### src/rtl/duty_meter_if.sv
// Signal bundle for duty_meter: measured waveform and enable in, recovered on/off times out.
// W must match the W of the duty_meter instance it is bound to.
interface duty_meter_if #(
  parameter int unsigned W = 8
) ();
  logic         sig_in;
  logic         en;
  logic [W-1:0] on_time;
  logic [W-1:0] off_time;
  logic         valid;
  logic         sat;
  logic         stuck;

  modport master (
    output sig_in,
    output en,
    input  on_time,
    input  off_time,
    input  valid,
    input  sat,
    input  stuck
  );

  modport slave (
    input  sig_in,
    input  en,
    output on_time,
    output off_time,
    output valid,
    output sat,
    output stuck
  );
endinterface

### src/rtl/duty_meter.sv
// Recovers the high/low times (in clk cycles) of an asynchronous periodic waveform.
// Optional stuck-level detector compiled in when DUTY_METER_STUCK_EN is defined.
module duty_meter #(
  parameter int unsigned W           = 8,
  parameter int unsigned SYNC_STAGES = 2,
  parameter int unsigned STUCK_LIMIT = 255
) (
  input logic          clk,
  input logic          rst,
  duty_meter_if.slave  bus
);

  if (SYNC_STAGES < 2 || STUCK_LIMIT > (2 ** W) - 1) begin : gen_bad_params
    $error("duty_meter: SYNC_STAGES must be >= 2 and STUCK_LIMIT <= 2**W-1");
  end

  typedef enum logic [1:0] {StIdle, StHigh, StLow} state_e;

  localparam logic [W-1:0] CntMax = {W{1'b1}};
  localparam logic [W-1:0] CntOne = W'(1);

  // Synchroniser and edge detection
  logic [SYNC_STAGES-1:0] sync_q;
  logic                   s;
  logic                   s_prev_q;
  logic                   rise;
  logic                   fall;

  assign s    = sync_q[SYNC_STAGES-1];
  assign rise = s & ~s_prev_q;
  assign fall = ~s & s_prev_q;

  always_ff @(posedge clk) begin
    if (rst) begin
      sync_q   <= '0;
      s_prev_q <= 1'b0;
    end else begin
      sync_q   <= {sync_q[SYNC_STAGES-2:0], bus.sig_in};
      s_prev_q <= s;
    end
  end

  // Measurement FSM and result registers
  state_e         state_q, state_d;
  logic [W-1:0]   hcnt_q, hcnt_d;
  logic [W-1:0]   lcnt_q, lcnt_d;
  logic           sat_flag_q, sat_flag_d;
  logic [W-1:0]   on_q, on_d;
  logic [W-1:0]   off_q, off_d;
  logic           sat_q, sat_d;
  logic           valid_q, valid_d;

  always_ff @(posedge clk) begin
    if (rst) begin
      state_q    <= StIdle;
      hcnt_q     <= '0;
      lcnt_q     <= '0;
      sat_flag_q <= 1'b0;
      on_q       <= '0;
      off_q      <= '0;
      sat_q      <= 1'b0;
      valid_q    <= 1'b0;
    end else begin
      state_q    <= state_d;
      hcnt_q     <= hcnt_d;
      lcnt_q     <= lcnt_d;
      sat_flag_q <= sat_flag_d;
      on_q       <= on_d;
      off_q      <= off_d;
      sat_q      <= sat_d;
      valid_q    <= valid_d;
    end
  end

  always_comb begin
    state_d    = state_q;
    hcnt_d     = hcnt_q;
    lcnt_d     = lcnt_q;
    sat_flag_d = sat_flag_q;
    on_d       = on_q;
    off_d      = off_q;
    sat_d      = sat_q;
    valid_d    = 1'b0;

    if (!bus.en) begin
      // Abort: results hold, the next measurement starts at a fresh rise.
      state_d    = StIdle;
      hcnt_d     = '0;
      lcnt_d     = '0;
      sat_flag_d = 1'b0;
    end else begin
      unique case (state_q)
        StIdle: begin
          if (rise) begin
            state_d    = StHigh;
            hcnt_d     = CntOne;
            lcnt_d     = '0;
            sat_flag_d = 1'b0;
          end
        end
        StHigh: begin
          if (fall) begin
            state_d = StLow;
            lcnt_d  = CntOne;
          end else if (hcnt_q == CntMax) begin
            sat_flag_d = 1'b1;
          end else begin
            hcnt_d = hcnt_q + CntOne;
          end
        end
        StLow: begin
          if (rise) begin
            on_d       = hcnt_q;
            off_d      = lcnt_q;
            sat_d      = sat_flag_q;
            valid_d    = 1'b1;
            state_d    = StHigh;
            hcnt_d     = CntOne;
            lcnt_d     = '0;
            sat_flag_d = 1'b0;
          end else if (lcnt_q == CntMax) begin
            sat_flag_d = 1'b1;
          end else begin
            lcnt_d = lcnt_q + CntOne;
          end
        end
        default: begin
          state_d = StIdle;
        end
      endcase
    end
  end

  assign bus.on_time  = on_q;
  assign bus.off_time = off_q;
  assign bus.valid    = valid_q;
  assign bus.sat      = sat_q;

`ifdef DUTY_METER_STUCK_EN
  localparam logic [W-1:0] StuckLim = W'(STUCK_LIMIT);

  logic stuck_q, stuck_d;

  // Compares the post-edge count so the flag rises on the same edge the limit is reached.
  always_comb begin
    stuck_d = stuck_q;
    if (!bus.en || rise || fall) begin
      stuck_d = 1'b0;
    end else if (state_q == StHigh && hcnt_d >= StuckLim) begin
      stuck_d = 1'b1;
    end else if (state_q == StLow && lcnt_d >= StuckLim) begin
      stuck_d = 1'b1;
    end
  end

  always_ff @(posedge clk) begin
    if (rst) begin
      stuck_q <= 1'b0;
    end else begin
      stuck_q <= stuck_d;
    end
  end

  assign bus.stuck = stuck_q;
`else
  assign bus.stuck = 1'b0;
`endif

endmodule
### src/flat_wrapper.sv
// flat-port wrapper written by rule: the top's interface ports become plain ports
module duty_meter_flat 
#(
  parameter int unsigned W           = 8,
  parameter int unsigned SYNC_STAGES = 2,
  parameter int unsigned STUCK_LIMIT = 255
)
  (clk, rst, bus_sig_in, bus_en, bus_on_time, bus_off_time, bus_valid, bus_sat, bus_stuck);
  duty_meter_if #(.W(W)) bus_i ();
  input logic clk;
  input logic rst;
  input wire logic [$bits(bus_i.sig_in)-1:0] bus_sig_in;
  input wire logic [$bits(bus_i.en)-1:0] bus_en;
  output wire logic [$bits(bus_i.on_time)-1:0] bus_on_time;
  output wire logic [$bits(bus_i.off_time)-1:0] bus_off_time;
  output wire logic [$bits(bus_i.valid)-1:0] bus_valid;
  output wire logic [$bits(bus_i.sat)-1:0] bus_sat;
  output wire logic [$bits(bus_i.stuck)-1:0] bus_stuck;
  assign bus_i.sig_in = bus_sig_in;
  assign bus_i.en = bus_en;
  assign bus_on_time = bus_i.on_time;
  assign bus_off_time = bus_i.off_time;
  assign bus_valid = bus_i.valid;
  assign bus_sat = bus_i.sat;
  assign bus_stuck = bus_i.stuck;
  duty_meter #(.W(W), .SYNC_STAGES(SYNC_STAGES), .STUCK_LIMIT(STUCK_LIMIT)) u_core (.clk(clk), .rst(rst), .bus(bus_i));
endmodule
### config.mk
export PLATFORM = ihp-sg13g2
export DESIGN_NAME = duty_meter_flat
export DESIGN_NICKNAME = d
export VERILOG_FILES = /design/src/rtl/duty_meter_if.sv /design/src/rtl/duty_meter.sv /design/src/flat_wrapper.sv
export SDC_FILE = /design/constraint.sdc
export NUM_CORES = 1
export LEC_CHECK = 0
export BUFFER_PORTS_ARGS = -buffer_cell sg13g2_buf_4
export CAP_MARGIN = 20
export CORE_ASPECT_RATIO = 0.6
export CORE_UTILIZATION = 40
export DETAILED_ROUTE_END_ITERATION = 6
export SYNTH_ARGS = -nofsm -noshare
export SYNTH_HDL_FRONTEND = slang
export SYNTH_SLANG_ARGS = --single-unit
### constraint.sdc
create_clock -name clk -period 2.1 [get_ports clk]
set_input_delay 0.21 -clock clk [delete_from_list [all_inputs] [get_ports clk]]
set_output_delay 0.21 -clock clk [all_outputs]
set_load 0.01 [all_outputs]
==> impl_summary.md, run 1 <==
STA
In the post-route analysis, the smallest setup slack over all paths is 0.8468 ns. At the pin with the least slew margin, the transition time is 0.3353 ns. The shortest period the worst path allows is 1.253 ns. Headroom to the max-slew limit came out at 86.63%. The final hold violation count is 0. The clock skew is 0.005701 ns. The setup total negative slack is 0 ns. The max-fanout violation count is 0. The max-slew violation count is 0. The achievable frequency is 0.7980 GHz. Setup repair after global routing left no endpoint under its margin. Setup violations remaining at the end of the flow were counted as 0. The period utilization is 59.68%.

Clock tree
The TritonCTS clock tree is built. CTS saw 40 sinks. Clock-pin slew was measured on the worst setup and hold paths at 0.04 ns.

The number of clock buffers inserted by TritonCTS is 9. At the later pin of the worst-skew pair, clock insertion delay measures 0.23 ns. Buffers added to address setup during post-CTS repair amount to 0. The clock root buffer is sg13g2_buf_4. The hold buffer count at cts is 0. The number of H-tree levels is 3. In this run the deepest clock path goes through 2 buffers. The count of instances resized after the clock tree is built is 0.

Cells and area
The number of antenna diodes in the final layout is 0. For this run, the post-layout net count is 302. The most common cell after layout, fill and taps aside is sg13g2_nand2_1.

The final design utilization is 49.06%. The post-route netlist has 13.18% of its cells at a drive strength greater than 1. In the layout the commonest cells are 41 x sg13g2_nand2_1, 40 x sg13g2_dfrbpq_1, 40 x sg13g2_tiehi. The filler cells instantiated in the layout total 542. The relative area change from synthesis to final layout is 17.83%.

Routing
The remaining routing DRC violations is 0. The routed wire length on Metal3 is 3599 µm. The amount of wire on Metal4 after detailed routing is 60 µm.

The number of optimization iterations in the first detailed-route pass is 4. The number of violations reported at the end of detailed-routing iteration 0 is 68. For this block, wires on Metal2 add up to 3055 µm.

For this block, the via count after detailed routing is 1704. The final routed wire length divided by cell count is 22.69 µm. The final wirelength is 6715 µm. In this run the remaining antenna-violating nets after routing total 0. The ratio of routed vias to standard cells is 5.757.

Yosys
The Yosys warning count is 1. The number of distinct library cell variants in the gate-level netlist after synthesis is 32. The portion of synthesized area spent on multiplexers is 1.519%.

The cell area after synthesis is 3703 µm². The top cell type by area accounts for 52.92% of the synthesized area. The synthesized-area fraction occupied by ao, oa, aoi and oai cells is 14.25%. By area, the combinational part of the netlist is dominated by simple AND/OR/NAND/NOR gates. The cell taking the most area after synthesis is sg13g2_dfrbpq_1.

Synthesis inferred 40 register bits. Synthesis handed over a netlist of 226 instances. Summing the areas of all xor and xnor instances in the mapped netlist gives 0% of the synthesized area. Among all flip-flop cells after synthesis, the most frequent one is sg13g2_dfrbpq_1.

The sequential area share after synthesis is 52.92%. The average size of a mapped cell is 16.39 µm². After Yosys synthesis, and, or, nand and nor cells account for 24.84% of the synthesized area. Yosys attributes the largest share of cell area to sg13g2_dfrbpq_1 53%, sg13g2_nand2_1 8.0%, sg13g2_a21oi_1 5.4%.

GRT
The first global-routing pass estimated 10860 µm of wire. Across every metal layer, demand over resource in global routing totals 5.505%. The total overflow left after global routing is 0. The number of antenna violations at the first check in global routing is 0. Entering global routing, the biggest net connects 9 pins. The number of global-route vias before repair is 1858.

Critical path
Counting stages on the worst path, the most repeated cell is sg13g2_buf_1. The critical path goes through nor2b_2, and3_1, buf_1, buf_1, nand2_1, a21oi_1. The critical path contains buffers and inverters numbering 2 combined. For the worst setup path, the data required time is 2.20 ns. The reg-to-reg setup timing slack is 0.85 ns.

The slowest stage of the critical path is the sg13g2_and3_1 cell. At the worst endpoint, the arrival time is 1.35 ns. The worst setup path is of the reg2reg kind. The worst setup path is launched from a flip-flop. Of all nets on the critical path, the largest fanout is 8. The family of cells with the greatest summed delay on the critical path is simple AND/OR/NAND/NOR gates.

The worst setup path is captured at a flip-flop. The longest individual stage delay on the worst path is 0.23 ns.

Floorplanning
The core region is 8894 µm². The overall die width is 159.2 µm. The initial cell density of the core is 41.64%. The number of cell rows is 19. The tap cell count is 0. 23 I/O pins were placed.

The vertical extent of the die is 109.5 µm. The floorplan step defined a die boundary enclosing 17440 µm².

Placed design
Timing analysis after detailed placement gives a worst setup slack of 0.8749 ns. In this run the tool buffered the top-level ports with 21 buffer cells. The half-perimeter wire length after placement is 5270 µm. The final weighted congestion in routability-driven placement is 0.4778.

Pwr
The total power divided by cell area is 320.2 nW/µm². The maximum resistive drop on vdd is 0.002206 V. In this run the static leakage power is 295.0 nW.

Worst hold path
In this run the worst hold path is classified as in2reg.

Job
The count of maximum capacitance violations is 0.

Outcome
The flow ran to the end, and the final reports show no timing, DRC or antenna violations.
final timing paths:
path	startpoint	to	cells past startpoint
max	u_core.sync_q[1]	u_core.bus.off_time[6]	6
min	bus_sig_in	u_core.sync_q[0]	2
max reg2reg	u_core.sync_q[1]	u_core.bus.off_time[6]	6
min reg2reg	u_core.sync_q[0]	u_core.sync_q[1]	1
where the power goes:
group	total, W	switching (W)	internal, W
sequential	0.00103	0.00000203	0.00103
combinational	0.0000391	0.0000271	0.0000120
clock	0.000324	0.000167	0.000157
total	0.00140	0.000196	0.00120
per-layer routing:
metal	GRT usage, %	vias to the layer above	share of wire (%)
Metal5	0	-	0
Metal3	10.82	20	54
Metal2	11.17	769	45
Metal4	0	0	0.89
Metal1	-	915	-
through the flow:
stage	cells	power [W]	area, µm²	hold WS [ns]
2_1_floorplan	265	0.001074	3986	0.2464
4_1_cts	296	0.001401	4364	0.1216
5_1_grt	296	0.001435	4364	0.1100
3_3_place_gp	287	0.001084	4233	0.2580
3_5_place_dp	287	0.001084	4233	0.2590
6_report	296	0.001397	4364	0.1317
synthesized netlist by cell type (all sizes together), types with 4 or more instances:
cell and count:
a22oi 4, a221oi 8, nand3 9, a21oi 23
nor3 4, nand2 41, buf 10, nor2b 9
nand2b 6, and4 4, nor2 12, and2 4
o21ai 17, inv 16, nand4 6, dfrbpq 40
logic make-up after synthesis:
logic type      count (synthesis)
buf+inv                        26
mux                             3
other cells                     2
simple gates                  103
compound gates                 52
flops                          40
sequential cells by signal, summed over array words and instances (netlist names):
register and count:
u_core.sat_flag_q 1, u_core.hcnt_q 8, u_core.s_prev_q 1, u_core.sync_q 2
u_core.bus.on_time 8, u_core.bus.valid 1, u_core.bus.sat 1, u_core.lcnt_q 8
u_core.state_q 2, u_core.bus.off_time 8
worst register-to-register path: stages (launching register included):
cell             delay (ns)
sg13g2_dfrbpq_1        0.22
sg13g2_nor2b_2         0.17
sg13g2_and3_1          0.23
sg13g2_buf_1           0.14
sg13g2_buf_1           0.18
sg13g2_nand2_1         0.10
sg13g2_a21oi_1         0.08
cell type report:
type	count	area, µm²	area share (%)
flip-flops and latches	40	1960	44.91
multi-input cells	158	1504	34.47
repair buffers	32	384.7	8.815
tie cells	41	297.6	6.819
clock buffers	9	130.6	2.994
inverters	16	87.09	1.996
Power figures use the tool's default switching activity.
==> inputs of run 2 (changes only) <==
- clock period: 2.1 -> 1.1 ns (I/O delays scaled with it)
==> run 2 against run 1 <==
  * Non-clock buffer count is 29 higher
  * Sequential share of layout area shrank 2.2 points
  * Global-route usage rose by 0.29 points
  * Via count rose by 6.0%
  * Critical path depth fell by 2
  * Register-to-register slack worse by 0.80 ns
  * Critical endpoint is now u_core.lcnt_q[7]
  * Largest cell class unchanged
  * Largest power group unchanged
  * Highest routed layer unchanged
==> impl_summary.md, run 2 (synthesized netlist as in run 1, its figures left out) <==
GRT
The number of global-route vias before repair is 1958 (+5.4%). The first-pass GRT wire length is 11610 µm (+6.9%). The pin count of the biggest net entering global routing is 9 (unchanged). The total global-route track usage is 5.793% (+0.29 points).

The leftover overflow at the end of global routing came to 0 (unchanged). The number of antenna violations at the first check in global routing is 0 (unchanged).

Placed design
The number of cells after detailed placement is 307 (+7.0%). The count of input and output buffers is 21 (unchanged). The final weighted congestion in routability-driven placement is 0.4772 (-0.13%). The half-perimeter wire length after placement is 5546 µm (+5.2%).

Critical path
The reg-to-reg setup timing slack is 0.04 ns (-0.80 ns). The family of cells with the greatest summed delay on the critical path is simple AND/OR/NAND/NOR gates. The endpoint required time on the critical path was 1.19 ns (-1.01 ns). The longest individual stage delay on the worst path is 0.25 ns (+0.02 ns). The buffer and inverter count on the worst path is 0 (-2). The data arrival time of the critical path came to 1.15 ns (-0.20 ns). The critical path endpoint category is a flip-flop. The type of element launching the critical path is a flip-flop. The critical-path maximum fanout was 6 (-2).

Among all stages on the critical path, the largest delay is contributed by sg13g2_dfrbpq_1. The source of the worst register-to-register timing path is u_core.lcnt_q[2]. The path depth of the worst reg2reg path is 4 (-2). The signal on the critical path passes through nand4_1, nor4_1, o21ai_1, a221oi_1.

The critical setup path kind is reg2reg. The reg-to-reg critical path endpoint is u_core.lcnt_q[7].

Routing
The amount of wire on Metal4 after detailed routing is 31 µm (-48%). The final wirelength is 7061 µm (+5.2%). The via count is 1806 (+6.0%). The final routed wire length divided by cell count is 21.73 µm (-4.2%).

The post-route Metal2 wirelength is 3166 µm (+3.6%). The remaining routing DRC violations is 0 (unchanged). The number of optimization iterations in the first detailed-route pass was 4 (unchanged). The routed wire length on Metal3 came to 3863 µm (+7.3%). The highest layer touched by signal routing is Metal4.

The ratio of routed vias to standard cells is 5.557 (-3.5%). The number of violations reported at the end of detailed-routing iteration 0 came to 79 (+16%). The post-detailed-route count of antenna-violating nets is 0 (unchanged).

Pwr
The total power draw is 0.002677 W (+92%). The cell leakage power came to 280.7 nW (-4.8%). The total power divided by cell area was 582.5 nW/µm² (+82%). The maximum resistive drop on vdd is 0.01133 V (+410%).

Floorplanning
The initial cell density of the core is 41.64% (unchanged). The tap cell count is 0 (unchanged). The number of cell rows came to 19 (unchanged).

The vertical extent of the die is 109.5 µm (unchanged). The number of I/O pins is 23 (unchanged). The floorplan core area is 8894 µm² (unchanged). The area of the die was 17440 µm² (unchanged). The overall die width was 159.2 µm (unchanged).

Clock tree
The clock latency reported for the late side of the worst-skew pair is 0.23 ns (about the same). The CTS clock-pin slew for the worst setup and hold paths came to 0.04 ns (about the same). The clock tree buffer depth came to 2 (unchanged). The root buffer cell chosen for the clock tree is sg13g2_buf_4. The number of clock buffers inserted by TritonCTS is 9 (unchanged). The sink count of the clock tree is 40 (unchanged). The hold buffer count at cts is 0 (unchanged).

The number of H-tree levels is 3 (unchanged). TritonCTS built the clock tree.

Worst hold path
The class of the worst hold path is in2reg. The startpoint of the tightest hold check path is bus_sig_in. The path with the worst hold slack has its endpoint at u_core.sync_q[0]. The instance count along the most critical hold path is 2 (unchanged).

Cells and area
The final cell count without fillers is 325 (+9.8%). Relative to the synthesized area, the layout overhead comes to 24.11%. The fraction of final layout cells with drive strength greater than 1 is 14.46% (+1.3 points). The most common cell after layout, fill and taps aside is sg13g2_nand2_1. In the layout the commonest cells are 41 x sg13g2_nand2_1, 40 x sg13g2_tiehi, 38 x sg13g2_dfrbpq_1. The final design utilization is 51.67% (+2.6 points). The final net count was 331 (+9.6%).

The number of antenna diodes was 0 (unchanged).

STA
The max-slew violation count is 0 (unchanged). The shortest period the worst path allows came to 1.058 ns (-0.1953 ns). The clock skew is 0.005099 ns (-0.0006020 ns). The relative max-transition margin is 90.97% (+4.3 points). The setup total negative slack came to 0 ns (unchanged). The period utilization is 96.18% (+37 points).

The final hold violation count was 0 (unchanged). The number of failing setup endpoints in the final timing report is 0 (unchanged). The achievable frequency is 0.9452 GHz (+18%).

The slew at the pin closest to its max-slew limit is 0.2264 ns (-0.1089 ns). The post-route worst hold slack is 0.03113 ns (-0.1006 ns). The max-fanout violation count was 0 (unchanged).

Job
The count of maximum capacitance violations is 0 (unchanged).

Outcome
The flow ran to the end, and the final reports show no timing, DRC or antenna violations.
-- run 2: cell types whose count changed in the layout (fill, tap and decap cells not counted), sizes merged --
cell,delta
buf,+29
-- run 2: timing repair --
action / in CTS / in global routing
pin swaps: 0 / 3
setup buffers: 1 / 8
endpoints found under the setup margin: 1 / 29
gates resized for setup: 0 / 6
-- run 2: metrics by stage --
| step | worst slack [ns] | cell area, µm² |
|---|---|---|
| floorplan | 0.1545 | 3986 |
| global placement | -0.01431 | 4380 |
| detailed placement | -0.006303 | 4380 |
| CTS | 0.01089 | 4520 |
| global route | -0.06801 | 4596 |
| finish | 0.04205 | 4596 |
-- run 2: area by class of cell --
type / count / area, µm²
Tie cell: 41 / 297.6
Fill cell: 539 / 4298
Multi-Input combinational cell: 158 / 1517
Sequential cell: 40 / 1963
Timing Repair Buffer: 61 / 600.6
Clock buffer: 9 / 130.6
Inverter: 16 / 87.09
-- run 2: power breakdown --
part           switching, W  internal (W)
sequential       0.00000450       0.00197
combinational     0.0000513     0.0000254
clock              0.000326      0.000300
-- run 2: worst max-delay path by stage --
| stage | startpoint | end | slack (ns) | cells after the start |
|---|---|---|---|---|
| finish | u_core.lcnt_q[2] | u_core.lcnt_q[7] | 0.04 | 4 |
| global route | u_core.lcnt_q[2] | u_core.lcnt_q[7] | -0.07 | 4 |
| CTS | u_core.sync_q[1] | u_core.bus.off_time[5] | 0.01 | 6 |
| detailed placement | u_core.state_q[0] | u_core.hcnt_q[0] | -0.006 | 4 |
| global placement | u_core.state_q[0] | u_core.hcnt_q[0] | -0.01 | 4 |
| floorplan | u_core.state_q[0] | u_core.hcnt_q[0] | 0.15 | 4 |
-- run 2: layer usage --
metal,up-vias,track usage [%]
Metal2,823,11.59
Metal1,969,-
Metal3,14,11.51
Metal5,-,0
Metal4,0,0
==> inputs of run 3 (changes only) <==
--- a/config.mk
+++ b/config.mk
@@ -9,4 +9,5 @@
 export CAP_MARGIN = 20
 export CORE_ASPECT_RATIO = 0.6
+export CORE_MARGIN = 20
 export CORE_UTILIZATION = 40
 export DETAILED_ROUTE_END_ITERATION = 6
==> constraint.sdc (replaced) <==
create_clock -name clk -period 1.1 [get_ports clk]
set_input_delay 0.165 -clock clk [delete_from_list [all_inputs] [get_ports clk]]
set_output_delay 0.165 -clock clk [all_outputs]
set_load 0.01 [all_outputs]
==> run 3 against run 2 <==
  * Sequential cell count unchanged
  * Global-route usage down 0.41 points
  * Clock power about the same
  * Clock-buffer cell count unchanged
  * Critical path depth unchanged
  * Register-to-register slack about the same
  * Via count up 0.44%
  * Clock skew up 0.0025 ns
  * Sequential share of layout area up 0.090 points
  * Fmax down 0.82%
  * Cell count down 1.2%
  * First-iteration DRC count down 11%
  * Largest cell class unchanged
==> impl_summary.md, run 3 (synthesized netlist as in run 1, its figures left out) <==
Routing
The amount of wire on Metal4 after detailed routing is 76 µm (+150%). The ratio of routed vias to standard cells is 5.651 (+1.7%). The number of violations reported at the end of detailed-routing iteration 0 is 70 (-11%). The final wirelength is 6980 µm (-1.1%).

The final routed wire length divided by cell count came to 21.74 µm (about the same). The post-detailed-route count of antenna-violating nets is 0 (unchanged). The remaining routing DRC violations was 0 (unchanged). The via count came to 1814 (+0.44%). The number of optimization iterations in the first detailed-route pass is 4 (unchanged).

The post-route Metal2 wirelength is 3206 µm (+1.3%). The highest routed metal layer is Metal4. The routed wire length on Metal3 is 3697 µm (-4.3%).

Critical path
The source of the worst register-to-register timing path is u_core.hcnt_q[1]. The critical path startpoint is u_core.hcnt_q[1]. The endpoint required time on the critical path is 1.20 ns (about the same). The type of element launching the critical path is a flip-flop.

The worst setup path is captured at a flip-flop. The data arrival time of the critical path was 1.17 ns (+0.02 ns). The worst setup path is of the reg2reg kind.

The most critical setup path has its endpoint at u_core.hcnt_q[0]. The reg-to-reg critical path endpoint is u_core.hcnt_q[0]. The path depth of the worst reg2reg path is 4 (unchanged).

The reg-to-reg setup timing slack came to 0.03 ns (about the same). The critical-path maximum fanout was 6 (unchanged).

STA
The final hold violation count was 0 (unchanged). The clock skew came to 0.007604 ns (+0.002505 ns). The achievable frequency was 0.9374 GHz (-0.82%). The slew at the pin closest to its max-slew limit was 0.3146 ns (+0.08823 ns). The shortest period the worst path allows is 1.067 ns (+0.008793 ns).

The max-fanout violation count is 0 (unchanged). The period utilization is 96.98% (+0.80 points). The relative max-transition margin came to 87.45% (-3.5 points).

The number of failing setup endpoints in the final timing report is 0 (unchanged). The max-slew violation count is 0 (unchanged).

Placed design
The count of input and output buffers is 21 (unchanged). The instance area after placement is 4369 µm² (-0.25%). The final weighted congestion in routability-driven placement was 0.4932 (+3.4%).

The number of cells after detailed placement is 305 (-0.65%). The half-perimeter wire length after placement was 5494 µm (-0.95%).

GRT
The number of antenna violations at the first check in global routing was 0 (unchanged). The total global-route track usage is 5.387% (-0.41 points). The leftover overflow at the end of global routing is 0 (unchanged). The pin count of the biggest net entering global routing is 9 (unchanged). The first-pass GRT wire length is 11270 µm (-3.0%).

The number of global-route vias before repair was 1929 (-1.5%).

Cells and area
The area growth from synthesis to layout is 23.96%. Leaving out fill and tap cells, the most frequent cell in the layout is sg13g2_nand2_1. The area used by multi-input combinational logic is 1522 µm² (+0.36%). The top cell types in the final layout, fill and taps aside, are 41 x sg13g2_nand2_1, 40 x sg13g2_tiehi, 37 x sg13g2_dfrbpq_1. The final cell count without fillers is 321 (-1.2%). The fraction of final layout cells with drive strength greater than 1 is 16.20% (+1.7 points). The area used by sequential logic in the layout came to 1965 µm² (about the same). The number of antenna diodes was 0 (unchanged). The final cell area excluding filler cells is 4590 µm² (-0.12%). The final net count was 327 (-1.2%).

The count of filler cells inserted in the layout is 529 (-1.9%).

Pwr
The maximum resistive drop on vdd is 0.006605 V (-42%). The total power divided by cell area is 582.9 nW/µm² (about the same). The cell leakage power was 285.7 nW (+1.8%).

Clock tree
The CTS clock-pin slew for the worst setup and hold paths was 0.04 ns (about the same). The clock tree buffer depth is 2 (unchanged). The number of clock buffers inserted by TritonCTS is 9 (unchanged).

The clock root buffer is sg13g2_buf_4. The clock latency reported for the late side of the worst-skew pair is 0.23 ns (about the same). The sink count of the clock tree is 40 (unchanged). The hold buffer count at cts is 0 (unchanged). The TritonCTS clock tree is built. The number of H-tree levels is 3 (unchanged).

Floorplanning
The number of I/O pins came to 23 (unchanged). The area of the die was 18810 µm² (+7.8%). The overall die width is 164.2 µm (+3.1%). The tap cell count is 0 (unchanged). The vertical extent of the die was 114.5 µm (+4.6%). The floorplan core area was 8894 µm² (unchanged). The initial cell density of the core is 41.64% (unchanged). The number of cell rows came to 19 (unchanged).

Job
The count of maximum capacitance violations is 0 (unchanged).

Worst hold path
The class of the worst hold path is in2reg.

Outcome
The flow ran to the end, and the final reports show no timing, DRC or antenna violations.
[run 3: cell type report]
class                   instances  area share (%)
repair buffers                 57           12.81
flip-flops and latches         40           42.81
multi-input cells             158           33.16
tie cells                      41           6.482
inverters                      16           1.897
clock buffers                   9           2.846
[run 3: per-stage QoR]
step | hold slack (ns) | util, % | setup slack (ns) | power (W) | setup TNS, ns
floorplan | 0.2177 | - | 0.1545 | 0.002050 | 0
global placement | 0.2509 | 49.12 | 0.06745 | 0.002071 | 0
detailed placement | 0.2486 | 49.12 | 0.04047 | 0.002070 | 0
CTS | 0.07425 | 50.59 | 0.007970 | 0.002693 | 0
global route | 0.06996 | 51.61 | -0.008617 | 0.002760 | -0.01207
finish | 0.08747 | 51.61 | 0.03326 | 0.002676 | 0
[run 3: worst min-delay path by stage]
stage	startpoint	to	depth (start not counted)
3_5_place_dp	u_core.sync_q[0]	u_core.sync_q[1]	1
5_1_grt	bus_sig_in	u_core.sync_q[0]	2
6_report	bus_sig_in	u_core.sync_q[0]	2
4_1_cts	bus_sig_in	u_core.sync_q[0]	2
2_1_floorplan	rst	u_core.bus.on_time[1]	1
3_3_place_gp	u_core.sync_q[0]	u_core.sync_q[1]	1
[run 3: metal layers]
layer   global-route usage [%]  vias up
Metal1                       -      964
Metal2                   11.39      832
Metal3                   10.25       18
Metal4                       0        0
Metal5                       0        -
[run 3: power by group]
part / switching, W / total (W) / internal (W)
Sequential: 0.00000503 / 0.00198 / 0.00197
Combinational: 0.0000503 / 0.0000748 / 0.0000245
Clock: 0.000325 / 0.000625 / 0.000300
[run 3: critical path: stages, from the launching register on]
cell and delay, ns:
sg13g2_dfrbpq_1 0.24, sg13g2_and4_1 0.13, sg13g2_a221oi_1 0.28, sg13g2_mux2_2 0.25, sg13g2_nor2_1 0.05
[run 3: what timing repair did]
action                                  CTS  global route
setup buffers                             0             7
resized for setup                         0             9
endpoints found under the setup margin    0            31
